[config.mk]
export PLATFORM = ihp-sg13g2
export DESIGN_NAME = adjust_ctrl
export DESIGN_NICKNAME = d
export VERILOG_FILES = /design/src/rtl/adjust_ctrl.sv
export SDC_FILE = /design/constraint.sdc
export NUM_CORES = 1
export LEC_CHECK = 0
export BUFFER_PORTS_ARGS = -buffer_cell sg13g2_buf_2
export CORE_UTILIZATION = 43
export CTS_BUF_LIST = sg13g2_buf_4 sg13g2_buf_8
export DETAILED_ROUTE_END_ITERATION = 7
export HOLD_SLACK_MARGIN = 0.03
export MAX_ROUTING_LAYER = Metal4
export PLACE_DENSITY_LB_ADDON = 0.25
export SLEW_MARGIN = 5
export SYNTH_ARGS = -nofsm -noshare
export SYNTH_HDL_FRONTEND = slang
export SYNTH_SLANG_ARGS = --single-unit
[constraint.sdc]
create_clock -name CLOCK_50 -period 2 [get_ports CLOCK_50]
set_input_delay 0.2 -clock CLOCK_50 [delete_from_list [all_inputs] [get_ports CLOCK_50]]
set_output_delay 0.2 -clock CLOCK_50 [all_outputs]
set_load 0.1 [all_outputs]
[src/rtl/adjust_ctrl.sv]
// Time-adjust controller: key synchronizers/debouncers and the RUN/ADJUST mode FSM.
// Optional build macro ADJUST_AUTO_REPEAT_EN adds held-key auto-repeat of increment commands.
module adjust_ctrl #(
  parameter int unsigned DEBOUNCE_CYCLES     = 1_000_000,
  parameter int unsigned IDLE_TIMEOUT_CYCLES = 1_500_000_000,
  parameter int unsigned REPEAT_DELAY        = 25_000_000,
  parameter int unsigned REPEAT_PERIOD       = 5_000_000
) (
  input  logic       CLOCK_50,
  input  logic       reset,
  input  logic       key_mode_n,
  input  logic       key_next_n,
  input  logic       key_inc_n,
  output logic       adjust,
  output logic [3:0] select,
  output logic       run_en,
  output logic       inc_stb,
  output logic [2:0] inc_field,
  output logic [1:0] inc_step
);

  // state  | meaning
  // ST_RUN | clock running, keys other than mode ignored
  // ST_ADJ | timekeeping frozen, next/inc edit the selected digit

  localparam int DB_W   = 20;
  localparam int IDLE_W = 31;

  localparam logic [DB_W-1:0]   DB_LAST    = DB_W'(DEBOUNCE_CYCLES - 1);
  localparam logic [DB_W-1:0]   DB_ONE     = DB_W'(1);
  localparam logic [IDLE_W-1:0] IDLE_LIMIT = IDLE_W'(IDLE_TIMEOUT_CYCLES);
  localparam logic [IDLE_W-1:0] IDLE_ONE   = IDLE_W'(1);

  if (DEBOUNCE_CYCLES == 0 || REPEAT_PERIOD == 0 || REPEAT_PERIOD > REPEAT_DELAY) begin : g_cfg_err
    $error("adjust_ctrl: invalid timing parameters");
  end

  typedef enum logic {ST_RUN = 1'b0, ST_ADJ = 1'b1} state_e;

  logic [2:0]           raw_n;
  logic [2:0]           sync1_q, sync1_d, sync2_q, sync2_d;
  logic [2:0]           stable_q, stable_d, prev_q, prev_d;
  logic [2:0][DB_W-1:0] db_cnt_q, db_cnt_d;
  logic [2:0]           press;
  logic                 press_mode, press_next, press_inc;

  state_e               state_q, state_d;
  logic [3:0]           select_q, select_d;
  logic [IDLE_W-1:0]    idle_q, idle_d;
  logic                 adjust_q, adjust_d, run_en_q, run_en_d;
  logic                 inc_stb_q, inc_stb_d;
  logic [2:0]           inc_field_q, inc_field_d;
  logic [1:0]           inc_step_q, inc_step_d;
  logic                 fire_inc;
  logic                 rep_fire;

  assign raw_n = {key_inc_n, key_next_n, key_mode_n};

  always_comb begin
    sync1_d  = raw_n;
    sync2_d  = sync1_q;
    stable_d = stable_q;
    prev_d   = stable_q;
    for (int i = 0; i < 3; i++) begin
      db_cnt_d[i] = '0;
      if (sync2_q[i] != stable_q[i]) begin
        if (db_cnt_q[i] == DB_LAST) stable_d[i] = sync2_q[i];
        else                        db_cnt_d[i] = db_cnt_q[i] + DB_ONE;
      end
    end
  end

  assign press      = prev_q & ~stable_q;
  assign press_mode = press[0];
  assign press_next = press[1];
  assign press_inc  = press[2];

  always_comb begin
    state_d     = state_q;
    select_d    = select_q;
    idle_d      = '0;
    inc_stb_d   = 1'b0;
    inc_field_d = inc_field_q;
    inc_step_d  = inc_step_q;
    fire_inc    = 1'b0;
    case (state_q)
      ST_RUN: begin
        if (press_mode) begin
          state_d  = ST_ADJ;
          select_d = '0;
        end
      end
      default: begin
        // The edge on which the count would reach the limit is the one that returns to RUN.
        idle_d = idle_q + IDLE_ONE;
        if (press_mode) begin
          state_d  = ST_RUN;
          select_d = '0;
          idle_d   = '0;
        end else if (press_next) begin
          select_d = select_q + 4'd1;
          idle_d   = '0;
        end else if (press_inc || rep_fire) begin
          fire_inc = 1'b1;
          idle_d   = '0;
        end else if (idle_d == IDLE_LIMIT) begin
          state_d  = ST_RUN;
          select_d = '0;
          idle_d   = '0;
        end
      end
    endcase
    if (fire_inc) begin
      inc_stb_d = 1'b1;
      if (select_q < 4'd12) begin
        inc_field_d = select_q[3:1];
        inc_step_d  = {1'b0, select_q[0]};
      end else begin
        inc_field_d = 3'd6;
        inc_step_d  = select_q[1:0];
      end
    end
    adjust_d = (state_d == ST_RUN);
    run_en_d = (state_d == ST_RUN);
  end

  always_ff @(posedge CLOCK_50) begin
    if (reset) begin
      sync1_q     <= '1;
      sync2_q     <= '1;
      stable_q    <= '1;
      prev_q      <= '1;
      db_cnt_q    <= '0;
      state_q     <= ST_RUN;
      select_q    <= '0;
      idle_q      <= '0;
      adjust_q    <= 1'b1;
      run_en_q    <= 1'b1;
      inc_stb_q   <= 1'b0;
      inc_field_q <= '0;
      inc_step_q  <= '0;
    end else begin
      sync1_q     <= sync1_d;
      sync2_q     <= sync2_d;
      stable_q    <= stable_d;
      prev_q      <= prev_d;
      db_cnt_q    <= db_cnt_d;
      state_q     <= state_d;
      select_q    <= select_d;
      idle_q      <= idle_d;
      adjust_q    <= adjust_d;
      run_en_q    <= run_en_d;
      inc_stb_q   <= inc_stb_d;
      inc_field_q <= inc_field_d;
      inc_step_q  <= inc_step_d;
    end
  end

`ifdef ADJUST_AUTO_REPEAT_EN
  localparam int REP_W = 25;
  localparam logic [REP_W-1:0] REP_LAST   = REP_W'(REPEAT_DELAY - 1);
  localparam logic [REP_W-1:0] REP_RELOAD = REP_W'(REPEAT_DELAY - REPEAT_PERIOD);
  localparam logic [REP_W-1:0] REP_ONE    = REP_W'(1);

  logic             rep_act_q, rep_act_d;
  logic [REP_W-1:0] rep_cnt_q, rep_cnt_d;

  assign rep_fire = rep_act_q && !stable_q[2] && (rep_cnt_q == REP_LAST);

  always_comb begin
    rep_act_d = rep_act_q;
    rep_cnt_d = rep_cnt_q;
    if (state_d != ST_ADJ || stable_q[2] || press_mode || press_next) begin
      rep_act_d = 1'b0;
      rep_cnt_d = '0;
    end else if (press_inc) begin
      rep_act_d = 1'b1;
      rep_cnt_d = '0;
    end else if (rep_act_q) begin
      // After the first repeat, reload so later strobes come one period apart.
      rep_cnt_d = (rep_cnt_q == REP_LAST) ? REP_RELOAD : rep_cnt_q + REP_ONE;
    end
  end

  always_ff @(posedge CLOCK_50) begin
    if (reset) begin
      rep_act_q <= 1'b0;
      rep_cnt_q <= '0;
    end else begin
      rep_act_q <= rep_act_d;
      rep_cnt_q <= rep_cnt_d;
    end
  end
`else
  assign rep_fire = 1'b0;
`endif

  assign adjust    = adjust_q;
  assign run_en    = run_en_q;
  assign select    = select_q;
  assign inc_stb   = inc_stb_q;
  assign inc_field = inc_field_q;
  assign inc_step  = inc_step_q;

endmodule

## Word level (Yosys, flattened, before mapping)

Index checks and enable logic that the tools add are counted.

- Bits in registers: 115
- Latch bits: 0
- RAM bits: 0
- Bits in read-only memories: 0
- Input port bits: 5
- Output and inout bits: 12
- Logic and storage cells: 66
- Memories kept: 0

- $add $sub $neg: 5
- Multipliers: 0
- Div/mod/pow operators: 0
- $lt $le $gt $ge: 1
- Equal/unequal tests: 8
- Shift-type cells: 0
- Mux-type cells: 19
- Bitwise operators: 7
- Reduce and logical (&&, ||, !) cells: 10

Operators with widths:

| operator | count |
|---|---|
| $add 20x1->20 const B | 3 |
| $eq 20x20->1 const B | 3 |
| $add 31x1->31 const B | 1 |
| $eq 31x31->1 const B | 1 |
| $mux 4 | 6 |
| $mux 1 | 11 |
| $reduce_or 3->1 | 3 |
| $reduce_and 2->1 | 3 |
| $reduce_or 6->1 | 1 |
| $not 1->1 | 5 |
| $add 4x1->4 const B | 1 |
| $lt 4x4->1 const B | 1 |
| $and 3x3->3 | 1 |
| $mux 3 | 1 |
| $ne 1x1->1 | 3 |
| $ne 3x3->1 const B | 1 |
| $not 3->3 | 1 |
| $reduce_and 3->1 | 1 |
| $reduce_bool 3->1 | 1 |
| $mux 2 | 1 |
| $reduce_bool 2->1 | 1 |

## Longest topological paths before layout

Gate-level depths: netlist of run 1.

- Word-level depth: 8
- Depth in mapped cells: 10
- Gate-level depth less buffers: 6

## Least setup slack after synthesis of run 1

No wires, ideal clock.

- Path type: register -> register
- Start point: register idle_q[9]
- End point: register idle_q[12]
- Setup time: 0.120 ns
- Arrival time: 1.344 ns
- Data required time: 1.880 ns
- Path slack: 0.535 ns
- Stages on the path, launching flop included: 10
- Buffers on the path: 3
- Period minus slack after synthesis: 1.465 ns
- Cells stage by stage: dfrbpq_1 nand4_1 buf_4 or4_1 or3_1 a221oi_1 a21o_2 buf_8 buf_16 nor2_2

- Cells in the longest elaborated chain, start to end: 3

Ends and longest elaborated chain:

| what | line | RTL |
|---|---|---|
| start: declaration | 49 | `logic [IDLE_W-1:0] idle_q, idle_d;` |
| start signal: assignment | 150 | `idle_q <= idle_d;` |
| $add 31x1->31 (*) | 95 | `idle_d = idle_q + IDLE_ONE;` |
| $eq 31x31->1 | 106 | `end else if (idle_d == IDLE_LIMIT) begin` |
| $reduce_or 6->1 (no source line) | - |  |

Mark *: on every way between the ends. The rest lies on a longest branch, timed or not.
A chain may end at the register's enable or synchronous reset.

## Worst setup path after layout of run 1

- Start point: register idle_q[9]
- End point: register idle_q[6]

- Cells in the longest elaborated chain, start to end: 3

Ends and longest elaborated chain:

| what | line |
|---|---|
| $add 31x1->31 | 95 |
| $eq 31x31->1 | 106 |
| $reduce_or 6->1 (no source line) | - |

No other way between the ends.

==> impl_metrics.tcl, run 1 <==
set metrics [dict create \
    status "finished, violations left" \
    failed_checks "fanout limit" \
    finalWirelength_um 14600 \
    dpl.hpwl_um 10700 \
    reg2reg_slack_ns 0.22 \
    p_sw_mw 0.849 \
    reg2reg_depth 8 \
    seq_power_share 0.538 \
    grtUsageTotal 0.0776 \
    worst_pin_slew_ns 0.363 \
    post_synth.cell_area_avg_um2 17.8 \
    worst_clock_skew_ns 0.0146 \
    drtIter0Drc 158 \
    synth_top_cell_area_share 0.522 \
    cts_tree "built" \
    nWellTaps 0 \
    wl_per_cell_um 18.7 \
    synth_top_area_cell "dfrbpq_1" \
    cellPowerDensity_mw_per_mm2 456 \
    grt_max_degree 17 \
    endpoint_kind "flip-flop" \
    finalSetupViolations 0 \
    fin_crit_ns 1.78 \
    clk_latency_ns 0.30 \
    yosys_warnings 1 \
    drv_cap 0 \
    path_clk_slew_ns 0.02 \
    combPwrFrac 0.008 \
    wl_metal3_um 6060 \
    die_w_um 194 \
    ys_types 40 \
    dieHeight_um 194 \
    ctsResizeCount 0 \
    ios 17 \
    crit_type "flip-flop to flip-flop" \
    slowest_delay_ns 0.25 \
    ys_seq_area_frac 0.522 \
    worstPathRequired_ns 2.18 \
    power_frac_clock 0.454 \
    syn-cell-area_mm2 0.0108 \
    max_freq_ghz 0.561 \
    initial_core_util 0.441 \
    route.metal4.wl_um 282 \
    post-route-drc-count 0 \
    final.setup.tns_ns 0 \
    synthFlopType "dfrbpq_1" \
    grt_antenna_before_repair 0 \
    postCtsHoldBufs 0 \
    cp.arrival_ns 1.96 \
    finalCritPeriodShare 0.891 \
    regToRegEndpoint "idle_q[6]" \
    antenna_cells 0 \
    io_buffer_count 16 \
    viasPerCell 5.34 \
    ys_seq_elements 115 \
    r2r-start "idle_q[9]" \
    drive_above_1_share 0.138 \
    placementRows 41 \
    yosysMostFrequentCell "dfrbpq_1" \
    drtAntennaViolNets 0 \
    crit_chain "nand4_1, buf_1, nor3_2, nand3_1, a221oi_1, a21o_2, buf_1, nor2_2" \
    post-route-util 0.516 \
    root_buffer "buf_8" \
    htree_levels 5 \
    place_congestion 0.557 \
    crit_end "idle_q[6]" \
    synth_area_leaders "dfrbpq_1 52%, xor2_1 5.9%, xnor2_1 5.8%, nor2_1 5.3%, nor2_2 3.1%" \
    drv_slew 0 \
    cts_setup_buffers 0 \
    ir_drop_mv 6.47 \
    power.internal_mw 4.91 \
    crit_path_max_fanout 8 \
    hold_path.class "input port to flip-flop" \
    core_region_area_mm2 0.0245 \
    crit_path_start_kind "flip-flop" \
    area_delta_synth_final_pct 16.9 \
    relSlewSlack 0.855 \
    rsz0062_at_grt "false" \
    cts_buffers 49 \
    cp_slowest_cell "buf_1" \
    drv_fanout 1 \
    cts.sinks 115 \
    path_common_cell "buf_1" \
    synth.top_cells.by_count "115 x dfrbpq_1, 79 x nor2_1, 44 x xor2_1, 43 x xnor2_1, 39 x nand2_1" \
    nets 774 \
    clock_path_buffers 3 \
    grt_pass1_vias 4437 \
    p_leak_nw 797 \
    firstDrtPassIters 4 \
    critPathLaunch "idle_q[9]" \
    vias 4164 \
    grt_pass1_wl_um 25100 \
    swShare 0.147 \
    overflow 0 \
    nFillCells 1393 \
    register_area_mm2 0.00563 \
    drt-metal2-wl_um 8250 \
    multiInputGateArea_mm2 0.00450 \
    final_hold_viol_count 0 \
    synth_cells 607 \
    die_area_mm2 0.0374 \
]
-- sequential cells by signal (all words and copies together) (netlist names) --
signal / count
prev_d: 3
prev_q: 3
inc_field: 3
inc_step: 2
idle_q: 31
sync1_q: 3
sync2_q: 3
select: 4
db_cnt_q: 60
run_en: 1
inc_stb: 1
state_q: 1
-- cells in the final DEF, fill, tap and decap left out, types with 6 or more instances in the layout --
master	synthesis	layout
xnor2_1	43	43
tiehi	1	115
buf_8	4	49
buf_2	6	17
or2_1	14	14
nor4_1	14	14
o21ai_1	11	11
and2_1	15	15
buf_1	20	20
nor2_2	31	31
nand2_1	39	39
nand3_1	36	36
nor2_1	79	79
a21oi_1	11	11
inv_1	22	35
xor2_1	44	44
nand4_1	27	27
dfrbpq_1	115	115
a21o_1	6	6
nand2b_1	12	12
and4_1	7	7
nor3_1	6	6
-- critical path, delay by kind of cell, from the launching register on --
kind | cells | cell delay (ns)
buffers and inverters | 2 | 0.40
and+or+nand+nor | 4 | 0.56
DFF | 1 | 0.23
AOI/OAI and AO/OA | 2 | 0.47
-- logic make-up after synthesis --
logic type | synth area share
AO/OA/AOI/OAI | 0.0353
XOR/XNOR | 0.117
buffers and inverters | 0.0610
flip-flops | 0.522
multiplexers | 0.00504
other | 0.000672
AND/OR/NAND/NOR | 0.260
-- power by group through the flow --
stage | Combinational [mW] | Sequential, mW | Clock (mW)
after floorplan | 0.0357 | 3.12 | 0
after global placement | 0.0439 | 3.12 | 0
after detailed placement | 0.0440 | 3.12 | 0
after CTS | 0.0442 | 3.10 | 2.67
after global routing | 0.0559 | 3.10 | 2.79
final | 0.0472 | 3.10 | 2.61
-- how the worst min path moves through the flow --
stage,from,endpoint,slack [ns],cells after the start
floorplan,sync1_q[0],sync2_q[0],0.27,1
global placement,sync1_q[2],sync2_q[2],0.27,1
detailed placement,sync1_q[2],sync2_q[2],0.27,1
CTS,key_next_n,sync1_q[1],0.06,2
global route,key_next_n,sync1_q[1],0.06,2
finish,key_next_n,sync1_q[1],0.08,2
-- layer usage --
metal	vias up	GRT usage	share of wire
Metal3	34	0.0883	0.42
Metal4	0	0.000119	0.019
Metal2	1799	0.142	0.57
Metal1	2331	-	-
Metal5	-	-	0
-- layout make-up --
| type | instances | area share |
|---|---|---|
| multi-input combinational | 428 | 0.357 |
| clock buffer | 49 | 0.0915 |
| tie | 115 | 0.0661 |
| timing repair buffer | 37 | 0.0237 |
| clock inverter | 13 | 0.00561 |
| sequential | 115 | 0.446 |
| inverter | 23 | 0.0101 |
-- per-stage QoR --
stage                     power (mW)  hold WS [ns]  setup slack [ns]  cells  area, µm²
after detailed placement        3.16         0.275             0.217    718      11400
after global routing            5.94        0.0558            0.0785    780      12600
after global placement          3.16         0.274             0.292    718      11400
after floorplan                 3.16         0.266             0.535    721      11600
final                           5.76        0.0762             0.219    780      12600
after CTS                       5.81        0.0553             0.205    780      12600
Power figures use the tool's default switching activity.
==> run 2, diff against run 1 <==
CELL_PAD_IN_SITES_DETAIL_PLACEMENT = 1   (was not set)
CELL_PAD_IN_SITES_GLOBAL_PLACEMENT = 1   (was not set)
==> run 2 against run 1 <==
The run still ends with fanout limit unresolved. Clock skew decreased by 0.0090 ns. Global-route usage increased by 1.1 points. Sequential power about the same. Clock power about the same. Sequential cell count unchanged. Worst hold slack got worse by 0.0042 ns. First-iteration DRC count increased by 18%. Non-clock buffer count decreased by 1. Maximum frequency increased by 3.4%. Largest cell class unchanged.
==> impl_metrics.tcl, run 2 (same netlist as run 1, synthesis figures left out) <==
set metrics [dict create \
    dp_cells 717 \
    dpl.hpwl_um 12000 \
    ios 17 \
    vias 4205 \
    max_freq_ghz 0.581 \
    ir_drop_mv 4.89 \
    area_delta_synth_final_pct 16.8 \
    hold_path.class "input port to flip-flop" \
    cellPowerDensity_mw_per_mm2 458 \
    regToRegEndpoint "idle_q[14]" \
    cp.arrival_ns 1.90 \
    swShare 0.151 \
    firstDrtPassIters 4 \
    initial_core_util 0.441 \
    htree_levels 5 \
    cts_setup_buffers 0 \
    io_buffer_count 16 \
    finalWirelength_um 16400 \
    grt_max_degree 17 \
    ctsResizeCount 0 \
    drtIter0Drc 186 \
    wl_per_cell_um 21.0 \
    nWellTaps 0 \
    cp_slowest_cell "or4_1" \
    core_region_area_mm2 0.0245 \
    grt_use_metal4 0 \
    slowest_delay_ns 0.28 \
    top_usage_layer "Metal2" \
    final.setup.tns_ns 0 \
    clk_latency_ns 0.30 \
    reg2reg_depth 7 \
    die_w_um 194 \
    place_congestion 0.549 \
    cts.sinks 115 \
    instances_no_fill 779 \
    status "finished, violations left" \
    worstPathRequired_ns 2.18 \
    combPwrFrac 0.008 \
    crit_type "flip-flop to flip-flop" \
    power_frac_clock 0.456 \
    viasPerCell 5.40 \
    postCtsHoldBufs 0 \
    seq_power_share 0.536 \
    reg2reg_slack_ns 0.28 \
    worst_clock_skew_ns 0.00559 \
    metal3_usage 0.0956 \
    path_clk_slew_ns 0.02 \
    rsz0062_at_grt "false" \
    clock_path_buffers 3 \
    cts_buffers 49 \
    drv_fanout 1 \
    power.internal_mw 4.91 \
    relSlewSlack 0.847 \
    die_area_mm2 0.0374 \
    fin_total_pwr_mw 5.78 \
    root_buffer "buf_8" \
    crit_path_start_kind "flip-flop" \
    most-common-layout-cells "115 x dfrbpq_1, 115 x tiehi, 79 x nor2_1" \
    crit_path_max_fanout 8 \
    metal2_usage 0.167 \
    nets 773 \
    final_hold_viol_count 0 \
    failed_checks "fanout limit" \
    grt_antenna_before_repair 0 \
    critPathLaunch "idle_q[12]" \
    whs_ns 0.0720 \
    finalCritPeriodShare 0.861 \
    fin_crit_ns 1.72 \
    r2r-start "idle_q[12]" \
    crit_end "idle_q[14]" \
    crit_chain "nand2_1, or4_1, or3_1, a221oi_1, a21o_2, buf_2, nor2_2" \
    grt_pass1_wl_um 28300 \
    endpoint_kind "flip-flop" \
    grt_pass1_vias 4679 \
    worst_pin_slew_ns 0.384 \
    p_sw_mw 0.871 \
    overflow 0 \
    largest-register "db_cnt_q" \
    drv_slew 0 \
    drtAntennaViolNets 0 \
    drive_above_1_share 0.142 \
    p_leak_nw 727 \
    finalSetupViolations 0 \
    placementRows 41 \
    grtUsageTotal 0.0882 \
    cts_tree "built" \
    largest_register_ffs 60 \
    post-route-util 0.516 \
    antenna_cells 0 \
    post-route-drc-count 0 \
    drv_cap 0 \
    dieHeight_um 194 \
]
[run 2: cell types whose count changed in the layout (fill, tap and decap cells not counted), sizes merged]
cell  before  now
buf       86   85
[run 2: final cells by class]
cell class	instances	area, µm²
clock buffers	49	1160
clock inverters	13	70.8
fillers	1624	11900
inverters	23	127
multi-input cells	428	4500
flip-flops and latches	115	5630
tie cells	115	835
repair buffers	36	298
[run 2: routing by layer]
metal | routed length [µm] | vias to the layer above
Metal1 | - | 2331
Metal2 | 9650 | 1850
Metal3 | 6640 | 24
Metal4 | 102 | 0
Metal5 | 0 | -
[run 2: through the flow]
stage | instance area [µm²] | setup slack, ns
5_1_grt | 12600 | 0.155
2_1_floorplan | 11600 | 0.535
4_1_cts | 12600 | 0.277
6_report | 12600 | 0.278
3_3_place_gp | 11400 | 0.383
3_5_place_dp | 11400 | 0.299
[run 2: power by group through the flow]
| stage | Clock, mW | Sequential (mW) | Combinational [mW] |
|---|---|---|---|
| after floorplan | 0 | 3.12 | 0.0357 |
| final | 2.63 | 3.10 | 0.0484 |
| after global routing | 2.81 | 3.10 | 0.0586 |
| after CTS | 2.68 | 3.10 | 0.0451 |
| after global placement | 0 | 3.12 | 0.0440 |
| after detailed placement | 0 | 3.12 | 0.0449 |
[run 2: critical path: cells and delay by family (launching register included)]
kind / cells / cell delay [ns]
AOI/OAI and AO/OA: 2 / 0.47
buffers and inverters: 1 / 0.18
DFF: 1 / 0.25
and+or+nand+nor: 4 / 0.70
[run 2: worst min path at each step]
stage | from | cells past startpoint | endpoint
after floorplan | sync1_q[0] | 1 | sync2_q[0]
after global placement | sync1_q[0] | 1 | sync2_q[0]
after detailed placement | sync1_q[0] | 1 | sync2_q[0]
after CTS | key_mode_n | 2 | sync1_q[0]
after global routing | key_mode_n | 2 | sync1_q[0]
final | key_mode_n | 2 | sync1_q[0]
==> run 3, diff against run 2 <==
CORE_UTILIZATION = 32   (was 43)
==> run 3 against run 2 <==
The flow still finishes with violations (fanout limit). Clock power about the same. Clock-buffer cell count unchanged. Sequential power is essentially flat. First-iteration DRC count is 6.5% lower. Setup slack better by 0.013 ns. Largest cell class unchanged. Register-to-register slack is essentially flat. Highest routed layer unchanged. Critical endpoint is now idle_q[1]. Via count decreased by 0.31%. Critical path depth increased by 2. Final area grew 0.50%. Maximum frequency up 0.75%. Die area increased by 28%. Core utilization down 13 points.
==> impl_metrics.tcl, run 3 (same netlist as run 1, synthesis figures left out) <==
set metrics [dict create \
    status "finished, violations left" \
    failed_checks "fanout limit" \
    vias 4192 \
    die_w_um 219 \
    route.metal4.wl_um 170 \
    placementRows 48 \
    grt_pass1_wl_um 28000 \
    reg2reg_depth 9 \
    finalSetupViolations 0 \
    finalWirelength_um 16500 \
    cp_slowest_cell "a21o_2" \
    initial_core_util 0.325 \
    drt-metal2-wl_um 9750 \
    drtAntennaViolNets 0 \
    reg2reg_slack_ns 0.29 \
    fin_crit_ns 1.71 \
    cts_tree "built" \
    worst-path-buf-inv 3 \
    ios 17 \
    p_leak_nw 1280 \
    hold_path.class "input port to flip-flop" \
    final.setup.tns_ns 0 \
    drv_cap 0 \
    cts.sinks 115 \
    critPathLaunch "idle_q[9]" \
    most-common-layout-cells "115 x dfrbpq_1, 115 x tiehi, 79 x nor2_1" \
    wl_metal3_um 6620 \
    path_clk_slew_ns 0.02 \
    crit_type "flip-flop to flip-flop" \
    rsz0062_at_grt "false" \
    dpl.hpwl_um 12200 \
    dpl_cell_area_mm2 0.0115 \
    final_hold_viol_count 0 \
    root_buffer "buf_8" \
    htree_levels 5 \
    crit_chain "nand4_1, buf_1, nor3_2, nand3_1, a221oi_1, a21o_2, buf_8, buf_8, nor2_2" \
    max_freq_ghz 0.585 \
    crit_path_max_fanout 8 \
    multiInputGateArea_mm2 0.00450 \
    crit_end "idle_q[1]" \
    drv_slew 0 \
    cts_buffers 49 \
    largest-register "db_cnt_q" \
    worst_pin_slew_ns 0.342 \
    cp.arrival_ns 1.89 \
    drtIter0Drc 174 \
    cp_top_family "simple AND/OR/NAND/NOR gates" \
    final_area_mm2 0.0127 \
    post-route-drc-count 0 \
    nets 778 \
    grt_pass1_vias 4557 \
    die_area_mm2 0.0478 \
    nFillCells 2317 \
    path_common_cell "buf_8" \
    clock_path_buffers 3 \
    whs_ns 0.0691 \
    endpoint_kind "flip-flop" \
    worstPathRequired_ns 2.18 \
    antenna_cells 0 \
    wl_per_cell_um 21.1 \
    place_congestion 0.543 \
    cts_setup_buffers 0 \
    dieHeight_um 219 \
    worst_clock_skew_ns 0.00680 \
    largest_register_ffs 60 \
    core_region_area_mm2 0.0333 \
    finalCritPeriodShare 0.855 \
    slowest_delay_ns 0.25 \
    firstDrtPassIters 4 \
    worst-path-stages 9 \
    grt_max_degree 17 \
    grt_antenna_before_repair 0 \
    dp_cells 722 \
    viasPerCell 5.35 \
    grtUsageTotal 0.0677 \
    drive_above_1_share 0.140 \
    overflow 0 \
    io_buffer_count 16 \
    r2r-start "idle_q[9]" \
    drv_fanout 1 \
    relSlewSlack 0.864 \
    instances_no_fill 784 \
    regToRegEndpoint "idle_q[1]" \
    crit_path_start_kind "flip-flop" \
    fin_total_pwr_mw 5.78 \
    ir_drop_mv 7.64 \
    nWellTaps 0 \
    area_delta_synth_final_pct 17.4 \
    register_area_mm2 0.00563 \
    clk_latency_ns 0.30 \
    cellPowerDensity_mw_per_mm2 456 \
]
-- run 3: repair_timing --
action | 4_1_cts | 5_1_grt
hold buffers | 0 | 0
resized for setup | 0 | 1
endpoints found under the setup margin | 0 | 8
-- run 3: area by class of cell --
type,instances,area share
Multi-Input combinational cell,428,0.355
Tie cell,115,0.0658
Timing Repair Buffer,41,0.0285
Sequential cell,115,0.444
Clock inverter,13,0.00558
Clock buffer,49,0.0911
Inverter,23,0.0100
-- run 3: worst min path at each step --
stage	from	to	slack [ns]	cells after the start
after floorplan	sync1_q[0]	sync2_q[0]	0.27	1
final	key_mode_n	sync1_q[0]	0.07	2
after detailed placement	sync1_q[2]	sync2_q[2]	0.28	1
after CTS	key_mode_n	sync1_q[0]	0.05	2
after global routing	key_mode_n	sync1_q[0]	0.04	2
after global placement	sync1_q[2]	sync2_q[2]	0.27	1
-- run 3: stage by stage --
stage               utilization  setup WS, ns
finish                    0.381         0.290
global route              0.381        0.0806
CTS                       0.381         0.189
detailed placement        0.344         0.198
global placement          0.344         0.236
floorplan                     -         0.535
-- run 3: per-layer routing --
layer,up-vias,GRT usage,part of all wire
Metal2,1809,0.128,0.59
Metal4,0,0,0.010
Metal5,-,-,0
Metal1,2339,-,-
Metal3,44,0.0737,0.40
-- run 3: report_power, final --
part           total, mW  switching [mW]  internal [mW]
logic             0.0481          0.0395        0.00851
clock network       2.64           0.831           1.81
registers           3.10         0.00294           3.09
